<file path="config.mk">
export PLATFORM = ihp-sg13g2
export DESIGN_NAME = fb_write_scheduler
export DESIGN_NICKNAME = d
export VERILOG_FILES = /design/src/rtl/fb_pkg.sv /design/src/rtl/rr_arbiter2.sv /design/src/rtl/fb_write_scheduler.sv
export SDC_FILE = /design/constraint.sdc
export NUM_CORES = 1
export LEC_CHECK = 0
export BUFFER_PORTS_ARGS = -buffer_cell sg13g2_buf_2
export CORE_ASPECT_RATIO = 1.5
export CORE_MARGIN = 17
export CORE_UTILIZATION = 50
export CTS_CLUSTER_SIZE = 5
export DETAILED_ROUTE_END_ITERATION = 8
export GPL_ROUTABILITY_DRIVEN = 0
export PLACE_DENSITY = 0.78
export SLEW_MARGIN = 20
export SYNTH_ARGS = -nofsm -noshare
export SYNTH_HDL_FRONTEND = slang
export SYNTH_SLANG_ARGS = --single-unit
</file>
<file path="constraint.sdc">
create_clock -name clock -period 1.49 [get_ports clock]
set_clock_uncertainty 0.2 [all_clocks]
set_input_delay 0.149 -clock clock [delete_from_list [all_inputs] [get_ports clock]]
set_output_delay 0.149 -clock clock [all_outputs]
set_load 0.01 [all_outputs]
</file>
<file path="src/rtl/fb_pkg.sv">
// Shared definitions for the character framebuffer: geometry, cell word layout
// and the write-scheduler state encoding.
package fb_pkg;

   localparam int COLS  = 80;
   localparam int ROWS  = 30;
   localparam int CELLS = COLS * ROWS;
   localparam int AW    = 12;
   localparam int DW    = 11;

   // cell word = {colour[2:0], char[7:0]}
   localparam int CHAR_LSB   = 0;
   localparam int CHAR_W     = 8;
   localparam int COLOUR_LSB = CHAR_LSB + CHAR_W;
   localparam int COLOUR_W   = 3;

   localparam logic [DW-1:0] CLEAR_WORD = 11'h020;
   localparam logic [AW-1:0] LAST_CELL  = AW'(CELLS - 1);

   typedef enum logic [1:0] {
      ST_IDLE   = 2'd0,
      ST_ACTIVE = 2'd1,
      ST_CLEAR  = 2'd2
   } fb_state_e;

   function automatic logic cell_in_range(input logic [AW-1:0] addr);
      return addr < AW'(CELLS);
   endfunction

endpackage

</file>
<file path="src/rtl/rr_arbiter2.sv">
// Two-way round-robin arbiter; the pointer moves to the other side whenever a
// grant is given, so a lone requester also hands priority away.
module rr_arbiter2 (
   input  logic clock,
   input  logic reset,
   input  logic en,
   input  logic req_a,
   input  logic req_b,
   output logic gnt_a,
   output logic gnt_b
);

   logic ptr_b;

   always_comb begin
      gnt_a = 1'b0;
      gnt_b = 1'b0;
      if (en) begin
         if (req_a && req_b) begin
            gnt_a = !ptr_b;
            gnt_b = ptr_b;
         end else begin
            gnt_a = req_a;
            gnt_b = req_b;
         end
      end
   end

   always_ff @(posedge clock) begin
      if (reset)
         ptr_b <= 1'b0;
      else if (gnt_a)
         ptr_b <= 1'b1;
      else if (gnt_b)
         ptr_b <= 1'b0;
   end

endmodule

</file>
<file path="src/rtl/fb_write_scheduler.sv">
// Schedules framebuffer writes from two requesters and the clear engine,
// issuing them only during vertical blanking.
//
// state  | meaning
// IDLE   | active video, no writes, readys low
// ACTIVE | vblank, serving port A / port B round-robin
// CLEAR  | vblank, sweeping CLEAR_WORD over all cells from clr_addr
module fb_write_scheduler
   import fb_pkg::*;
(
   input  logic          clock,
   input  logic          reset,
   input  logic          vblank,
   input  logic          a_valid,
   output logic          a_ready,
   input  logic [AW-1:0] a_addr,
   input  logic [DW-1:0] a_data,
   input  logic          b_valid,
   output logic          b_ready,
   input  logic [AW-1:0] b_addr,
   input  logic [DW-1:0] b_data,
   input  logic          clear_req,
   output logic          mem_we,
   output logic [AW-1:0] mem_addr,
   output logic [DW-1:0] mem_data,
   output logic          busy,
   output logic          clear_done,
   output logic          err_oob
);

   fb_state_e     state, state_nxt;
   logic          clear_pend;
   logic [AW-1:0] clr_addr;

   logic          serve_en;
   logic          a_fire, b_fire, req_fire;
   logic [AW-1:0] req_addr;
   logic [DW-1:0] req_data;
   logic          clr_wr, clr_last;
   logic          wr_en, oob;
   logic [AW-1:0] wr_addr;
   logic [DW-1:0] wr_data;

   // Holding readys low while a clear is pending lets the sweep start cleanly.
   assign serve_en = (state == ST_ACTIVE) && vblank && !clear_pend;

   rr_arbiter2 u_arb (
      .clock (clock),
      .reset (reset),
      .en    (serve_en),
      .req_a (a_valid),
      .req_b (b_valid),
      .gnt_a (a_ready),
      .gnt_b (b_ready)
   );

   always_comb begin
      a_fire    = a_valid && a_ready;
      b_fire    = b_valid && b_ready;
      req_fire  = a_fire || b_fire;
      req_addr  = a_fire ? a_addr : b_addr;
      req_data  = a_fire ? a_data : b_data;
      clr_wr    = (state == ST_CLEAR) && vblank;
      clr_last  = clr_wr && (clr_addr == LAST_CELL);
      oob       = req_fire && !cell_in_range(req_addr);
      wr_en     = clr_wr || (req_fire && cell_in_range(req_addr));
      wr_addr   = clr_wr ? clr_addr : req_addr;
      wr_data   = clr_wr ? CLEAR_WORD : req_data;
   end

   always_comb begin
      state_nxt = state;
      case (state)
         ST_IDLE: begin
            if (vblank)
               state_nxt = clear_pend ? ST_CLEAR : ST_ACTIVE;
         end
         ST_ACTIVE: begin
            if (!vblank)
               state_nxt = ST_IDLE;
            else if (clear_pend)
               state_nxt = ST_CLEAR;
         end
         ST_CLEAR: begin
            if (!vblank)
               state_nxt = ST_IDLE;
            else if (clr_last)
               state_nxt = ST_ACTIVE;
         end
         default: state_nxt = ST_IDLE;
      endcase
   end

   always_ff @(posedge clock) begin
      if (reset)
         state <= ST_IDLE;
      else
         state <= state_nxt;
   end

   // A clear request landing on the final sweep write re-arms one more sweep.
   always_ff @(posedge clock) begin
      if (reset) begin
         clear_pend <= 1'b0;
         clr_addr   <= '0;
      end else begin
         if (clr_last)
            clear_pend <= clear_req;
         else if (clear_req)
            clear_pend <= 1'b1;

         if (clr_last)
            clr_addr <= '0;
         else if (clr_wr)
            clr_addr <= clr_addr + AW'(1);
      end
   end

   always_ff @(posedge clock) begin
      if (reset) begin
         mem_we     <= 1'b0;
         mem_addr   <= '0;
         mem_data   <= '0;
         clear_done <= 1'b0;
         err_oob    <= 1'b0;
      end else begin
         mem_we     <= wr_en;
         clear_done <= clr_last;
         err_oob    <= oob;
         if (wr_en) begin
            mem_addr <= wr_addr;
            mem_data <= wr_data;
         end
      end
   end

   assign busy = clear_pend;

endmodule

</file>
==> metrics.yaml, run 1 <==
status: "completed"
fp-row-count: 29
well_tap_count: 0
h-tree-depth: 3
die_h_um: 148
nets: 534
synth-seq-cells: 42
layout_setup_ws_ns: 0.0348
worstPathBufferInverterCount: 4
leakage_nw: 161
synthTopCellsByArea: "dfrbpq_1 47%, a221oi_1 7.3%, nand2_1 6.7%, nor3_1 5.2%, nand3b_1 4.1%"
setup-violations-final: 0
drive_above_1_share_pct: 25.9
start_util_pct: 52.3
clk_path_buf_depth: 2
syn_inst: 272
synth_comb_area_leader: "simple AND/OR/NAND/NOR gates"
placement.io_buffers: 80
n_antenna_cell: 0
rsz0062_at_grt: "true"
slowest_delay_ns: 0.19
track_usage_pct: 9.68
synth_compound_area_share_pct: 10.6
crit_chain: "nor2b_2, nand4_1, buf_2, buf_8, a21oi_2, buf_8, buf_16, nor3_1, nor3_1"
worstMarginPinSlew_ns: 0.239
synth_top_area_share_pct: 47.3
ios: 81
seq_area_frac_synth_pct: 47.3
place_area_mm2: 0.00560
synth_flop_cell: "dfrbpq_1"
dieWidth_um: 110
dpl.hpwl_mm: 8.20
via_count: 2818
wl_mm: 12.1
crit_required_ns: 1.38
drv_fanout: 0
dieArea_mm2: 0.0163
overflow: 0
critPathLaunchType: "register"
synthSimpleGateAreaFrac_pct: 32.0
synth_most_common_cell: "dfrbpq_1"
period_minus_slack_ns: 1.46
drtPass1Iterations: 4
finalCritPeriodShare_pct: 97.7
yosys.cell_types.count: 27
wire_per_inst_um: 24.9
antenna_left: 0
cpLargestDelayFamily: "simple AND/OR/NAND/NOR gates"
worst_setup_path_end_kind: "register"
fmax_mhz: 687
hp-class: "primary input to register"
drc: 0
syn-cell-area_mm2: 0.00435
drv_cap: 0
ir_drop_uv: 3520
drt_iter0_drc: 213
grt_pass1_vias: 2589
final_max_slew_viol_count: 0
clk_latency_ns: 0.22
synthToLayoutAreaGrowth_pct: 53.4
clk_pin_slew_ns: 0.05
slew_headroom_pct: 90.5
layout.cells.non_filler: 486
yosys.area_share.xor_xnor_pct: 3.67
core_mm2: 0.00831
viasPerCell: 5.80
grt_max_degree: 9
slowest_stage: "dfrbpq_1"
path_max_fanout: 8
cts_buffers: 9
grt_pass1_wl_mm: 17.1
total_power_w: 0.00230
yosys_warnings: 1
place_inst: 420
pre_cts_slack_ns: -0.0218
antenna_found_initial: 0
finalHoldViolations: 0
cts_tree: "done"
finish.instance_area_mm2: 0.00667
critical_path_class: "register to register"
power_density_mw_per_mm2: 345
synth_area_per_cell_um2: 16.0
cts.sinks: 42
muxShareOfSynthArea_pct: 0.417
arrival_ns: 1.34
cts_root_buf: "buf_4"
yosysTopAreaCell: "dfrbpq_1"
yosys-top-cells-count: "42 x dfrbpq_1, 40 x nand2_1, 25 x nor3_1"
==> kinds of logic (layout without fill, tap and decap cells) <==
family	Yosys count	after routing
other cells	1	42
flops	42	42
xor+xnor	11	11
simple gates	154	154
compound gates	37	37
buf+inv	26	199
mux	1	1
==> registers in the layout (all words and copies together), names as in the netlist <==
| name | flops |
|---|---|
| mem_addr | 12 |
| mem_data | 11 |
| u_arb.ptr_b | 1 |
| state | 2 |
| busy | 1 |
| clear_done | 1 |
| mem_we | 1 |
| err_oob | 1 |
| clr_addr | 12 |
==> metal layers <==
| layer | GRT usage (%) | routed length [um] | up-vias |
|---|---|---|---|
| Metal4 | 0.326 | 888 | 2 |
| Metal5 | 0 | 16 | - |
| Metal3 | 12.6 | 4380 | 138 |
| Metal1 | - | - | 1400 |
| Metal2 | 28.0 | 6820 | 1278 |
==> power by group <==
part | internal [W] | switching (W)
clock | 0.000234 | 0.000256
sequential | 0.00154 | 0.00000680
combinational | 0.000146 | 0.000112
total | 0.00192 | 0.000374
==> worst paths after layout <==
check               from     endpoint  slack (ns)  cells past startpoint
max reg2reg     state[0]  mem_data[3]        0.03                      9
min reg2reg  mem_addr[5]  mem_addr[5]        0.12                      2
min            b_addr[7]  mem_addr[7]        0.02                      4
max             state[0]  mem_data[3]        0.03                      9
==> worst register-to-register path, delay by kind of cell, from the launching register on <==
kind	cells	stage delay, ns
buf+inv	4	0.41
flops	1	0.19
compound gates	1	0.07
simple gates	4	0.46
==> area by class of cell <==
cell class	count	area, um2
Clock buffer	9	131
Inverter	5	32.7
Fill cell	318	1640
Multi-Input combinational cell	203	2120
Sequential cell	42	2060
Timing Repair Buffer	179	1990
Tie cell	42	305
Clock inverter	6	32.7
==> timing repair <==
action                                  CTS  global route
gates cloned                              0             0
setup buffers                             1            12
endpoints found under the setup margin    3            33
hold endpoints to repair                 21             0
hold buffers                             39             0
pin swaps                                 2             8
gates resized for setup                   1            27
==> metrics by stage <==
| stage | TNS [ns] | utilization, % | hold slack, ns |
|---|---|---|---|
| after global routing | -0.181 | 80.2 | 0.00945 |
| after floorplan | 0 | - | 0.0435 |
| after detailed placement | -0.0332 | 67.3 | 0.105 |
| final | 0 | 80.2 | 0.0182 |
| after global placement | -0.00418 | 67.3 | 0.0972 |
| after CTS | 0 | 77.0 | 0.000301 |
==> cells in the final DEF, fill, tap and decap left out, types with 4 or more instances in the layout <==
cell           instances
a221oi_1              22
nand3_1                5
tiehi                 42
and2_1                13
nand4_1               16
nor3_2                 8
nor2_1                22
buf_2                 87
buf_8                  6
nand3b_1              14
nor3_1                17
dfrbpq_1              42
a21oi_1                7
inv_1                 10
dlygate4sd3_1         39
nor4_1                 5
o21ai_1                4
buf_4                 15
buf_1                 40
nand2_1               39
xnor2_1                4
xor2_1                 7
nand2b_1               8
No activity file was read; power rests on OpenSTA's default activity.
==> run 2, diff against run 1 <==
Settings changed: ABC_AREA set to 1, BUFFER_PORTS_ARGS -buffer_cell sg13g2_buf_2 to unset, DONT_BUFFER_PORTS set to 1, PLACE_DENSITY 0.78 to 0.67.
==> metrics.yaml, run 2 <==
wl_mm: 9.96
cts_buffers: 9
hold_end: "mem_addr[0]"
synth_top_area_share_pct: 48.7
grt_pass1_wl_mm: 14.7
fp-row-count: 29
mostFrequentLayoutCell: "buf_1"
fill_cells: 406
h-tree-depth: 3
drt_iter0_drc: 138
viasPerCell: 5.25
cts.sinks: 42
fmax_mhz: 569
layout_setup_ws_ns: -0.266
hp-class: "primary input to register"
crit_required_ns: 1.40
dieWidth_um: 109
total_power_w: 0.00240
path_common_cell: "buf_1"
slew_headroom_pct: 92.8
synth_area_per_cell_um2: 14.2
pre_cts_slack_ns: -0.101
track_usage_pct: 8.45
yosys_warnings: 1
place_inst: 383
clk_pin_slew_ns: 0.05
hold_slack_ns: -0.231
nets: 489
yosys-top-cells-count: "48 x nand2_1, 42 x dfrbpq_1, 34 x nor2_1"
synth_comb_area_leader: "simple AND/OR/NAND/NOR gates"
grt_pass1_vias: 2183
worst_setup_path_end_kind: "register"
antenna_found_initial: 0
worstMarginPinSlew_ns: 0.179
power_density_mw_per_mm2: 411
via_count: 2322
hp-start: "reset"
yosysTopAreaCell: "dfrbpq_1"
drv_fanout: 0
critical_path_class: "register to register"
synthTopCellsByArea: "dfrbpq_1 49%, nand2_1 8.2%, a21oi_1 6.9%, nor2_1 5.8%, o21ai_1 5.6%"
cts_tree: "done"
synthToLayoutAreaGrowth_pct: 38.5
synthSimpleGateAreaFrac_pct: 29.6
synth_compound_area_share_pct: 12.5
dpl.hpwl_mm: 7.32
violations: "negative hold slack, negative setup slack"
placement.io_buffers: 0
reg2reg_slack_ns: -0.27
final_max_slew_viol_count: 0
syn-cell-area_mm2: 0.00422
clk_path_buf_depth: 2
wire_per_inst_um: 22.5
drc: 0
dr_wl_metal4_um: 376
die_h_um: 147
ir_drop_uv: 3460
leakage_nw: 177
most-common-layout-cells: "62 x buf_1, 42 x tiehi, 40 x dfrbpq_1, 31 x inv_1"
overflow: 0
n_antenna_cell: 0
rsz0062_at_grt: "true"
finalHoldViolations: 23
drtPass1Iterations: 4
r2r_start: "state[0]"
dr_wl_metal3_mm: 3.55
synth-seq-cells: 42
slowest_stage: "dfrbpq_2"
wl_metal2_mm: 6.04
synth_most_common_cell: "nand2_1"
seq_area_frac_synth_pct: 48.7
ios: 81
worst_r2r_endpoint: "state[1]"
yosys.area_share.xor_xnor_pct: 0.344
critPathLaunchType: "register"
yosys.cell_types.count: 21
dieArea_mm2: 0.0160
status: "finished with violations"
arrival_ns: 1.66
setup-violations-final: 28
ff2ff_path_depth: 17
cts_root_buf: "buf_4"
core_mm2: 0.00816
antenna_left: 0
hold_depth: 1
muxShareOfSynthArea_pct: 2.15
largestRegisters: "clr_addr: 12 flops, mem_addr: 12 flops, mem_data: 11 flops"
slowest_delay_ns: 0.20
syn_inst: 297
layout.cells.non_filler: 442
period_minus_slack_ns: 1.76
start_util_pct: 51.8
drv_cap: 0
finalCritPeriodShare_pct: 118
final_util_pct: 71.7
path_max_fanout: 2
crit_chain: "nand2_2, buf_1, buf_1, buf_1, buf_1, buf_1, buf_1, buf_1, buf_1, buf_1, buf_1, buf_1, buf_1, buf_1, o21ai_1, nand2_1, a21oi_2"
clk_latency_ns: 0.23
drive_above_1_share_pct: 18.6
synth_flop_cell: "dfrbpq_1"
well_tap_count: 0
grt_max_degree: 23
run 2: logic make-up (layout without fill, tap and decap cells):
logic type,count (synthesis),count (layout)
other,1,42
AO/OA/AOI/OAI,58,58
XOR/XNOR,1,1
multiplexers,5,5
buffers and inverters,40,144
flip-flops,42,42
AND/OR/NAND/NOR,150,150
run 2: routing by layer:
metal	global-route usage [%]	vias to the layer above	part of all wire (%)
Metal4	0	2	3.8
Metal5	0	-	0
Metal3	10.7	61	36
Metal2	25.1	1012	61
Metal1	-	1247	-
run 2: how the worst max path moves through the flow:
stage	from	endpoint	slack, ns	depth (start not counted)
after floorplan	state[0]	mem_addr[3]	-0.03	14
after global placement	state[0]	mem_addr[8]	-0.06	13
after detailed placement	state[0]	mem_addr[2]	-0.10	14
after CTS	state[0]	mem_addr[9]	-0.11	13
after global routing	state[0]	state[1]	-0.33	17
final	state[0]	state[1]	-0.27	17
run 2: cell type report:
type	instances	area, um2	area share (%)
clock buffers	10	138	2.36
clock inverters	6	32.7	0.558
inverters	26	143	2.45
multi-input cells	214	2060	35.3
flip-flops and latches	42	2060	35.2
tie cells	42	305	5.21
repair buffers	102	1110	18.9
run 2: per-stage QoR:
stage	setup TNS [ns]	area [um2]
after floorplan	-0.256	4570
after global placement	-0.912	4980
after detailed placement	-1.85	4980
after CTS	-2.13	5650
after global routing	-7.16	5850
final	-3.89	5850
run 2: power by group:
| part | internal, W | switching (W) |
|---|---|---|
| registers | 0.00157 | 0.0000245 |
| logic | 0.000148 | 0.000147 |
| clock network | 0.000242 | 0.000270 |
run 2: worst max-delay path, delay by kind of cell (launching register included):
kind / cells / cell delay (ns)
buf+inv: 13 / 0.92
flops: 1 / 0.20
compound gates: 2 / 0.17
simple gates: 2 / 0.16
run 2: repair_timing:
action / CTS / global route
hold endpoints to repair: 36 / 24
endpoints found under the setup margin: 26 / 36
hold buffers: 20 / 1
setup buffers: 8 / 16
resized for setup: 22 / 23
pin swaps: 4 / 11
==> run 3, diff against run 2 <==
Settings changed: ABC_AREA 1 to unset.
==> metrics.yaml, run 3 (synthesized netlist as in run 1, its figures left out) <==
period_minus_slack_ns: 1.46
clk_pin_slew_ns: 0.04
leakage_nw: 183
synthToLayoutAreaGrowth_pct: 38.5
ir_drop_uv: 3480
core_mm2: 0.00831
placement.io_buffers: 0
overflow: 0
hp-start: "reset"
cts_buffers: 9
drive_above_1_share_pct: 10.1
mostFrequentLayoutCell: "dlygate4sd3_1"
setup-violations-final: 0
nets: 462
hp-class: "primary input to register"
critical_path_class: "register to register"
layout.cells.non_filler: 414
finalCritPeriodShare_pct: 97.7
drc: 0
clk_latency_ns: 0.22
cpLargestDelayFamily: "compound AO/OA/AOI/OAI gates"
well_tap_count: 0
final_util_pct: 72.4
die_h_um: 148
final_max_slew_viol_count: 0
worst_setup_path_end_kind: "register"
antenna_left: 0
start_util_pct: 52.3
viasPerCell: 6.07
cts.sinks: 42
dpl.hpwl_mm: 7.64
critPathLaunchType: "register"
via_count: 2511
track_usage_pct: 9.44
worstPathBufferInverterCount: 1
dr_wl_metal4_um: 680
rsz0062_at_grt: "true"
dieArea_mm2: 0.0163
drv_cap: 0
place_inst: 338
largestRegisters: "clr_addr: 12 flops, mem_addr: 12 flops, mem_data: 11 flops"
grt_util_metal3_pct: 12.4
wl_mm: 11.0
worstMarginPinSlew_ns: 0.238
wire_per_inst_um: 26.5
cts_root_buf: "buf_4"
crit_required_ns: 1.39
arrival_ns: 1.36
h-tree-depth: 3
dieWidth_um: 110
antenna_found_initial: 0
power_density_mw_per_mm2: 374
crit_chain: "nor2b_2, nand4_1, a21o_2, buf_2, a221oi_1, nand3b_1"
busiest_layer: "Metal2"
slew_headroom_pct: 90.5
finalHoldViolations: 0
cts_tree: "done"
grt_max_degree: 14
crit_start: "state[0]"
metal4_usage_pct: 0.533
n_antenna_cell: 0
slowest_delay_ns: 0.25
grt_pass1_vias: 2421
clk_path_buf_depth: 2
drtPass1Iterations: 4
drv_fanout: 0
grt_pass1_wl_mm: 16.8
status: "completed"
grt_util_metal2_pct: 26.8
fp-row-count: 29
fmax_mhz: 687
slowest_stage: "a21o_2"
drt_iter0_drc: 196
most-common-layout-cells: "54 x dlygate4sd3_1, 42 x tiehi, 41 x dfrbpq_1, 39 x nand2_1, 32 x buf_1"
path_max_fanout: 7
ios: 81
wl_metal2_mm: 5.99
dr_wl_metal3_mm: 4.31
r2r_start: "state[0]"
run 3: repair_timing:
action | 4_1_cts | 5_1_grt
pin swaps | 1 | 5
endpoints found under the setup margin | 10 | 31
endpoints found under the hold margin | 36 | 6
setup buffers | 0 | 6
gates resized for setup | 1 | 27
hold buffers | 53 | 1
run 3: metal layers:
metal | vias up | part of all wire (%)
Metal5 | - | 0.027
Metal4 | 4 | 6.2
Metal3 | 103 | 39
Metal2 | 1158 | 55
Metal1 | 1246 | -
run 3: final timing paths:
check	endpoint	slack, ns	depth (start not counted)
hold / removal	mem_addr[7]	0.01	3
setup / recovery	mem_addr[4]	0.03	6
hold reg to reg	clr_addr[3]	0.12	2
setup reg to reg	mem_addr[4]	0.03	6
run 3: stage by stage:
step,power [W],setup TNS (ns),setup WS (ns),hold WS [ns],area [um2]
finish,0.00225,0,0.0342,0.0104,6020
global route,0.00234,-0.293,-0.0328,0.00226,6020
CTS,0.00226,0,0.000748,0.00615,5840
detailed placement,0.00167,0,0.00383,0.0101,4810
global placement,0.00167,0,0.0237,0.00951,4810
floorplan,0.00165,0,0.151,0.0435,4650
run 3: report_power, final:
part,switching (W),internal [W]
Clock,0.000260,0.000234
Sequential,0.0000116,0.00154
Combinational,0.0000834,0.000120
Total,0.000355,0.00190
run 3: worst min-delay path, stage by stage:
cell and delay [ns]:
nand2b_2 0.10, a221oi_1 0.05, nand3b_1 0.09
run 3: final cells by class:
class	instances	area (um2)
Clock inverter	6	32.7
Clock buffer	9	131
Tie cell	42	305
Fill cell	390	2290
Multi-Input combinational cell	203	2070
Timing Repair Buffer	107	1390
Sequential cell	42	2060
Inverter	5	32.7
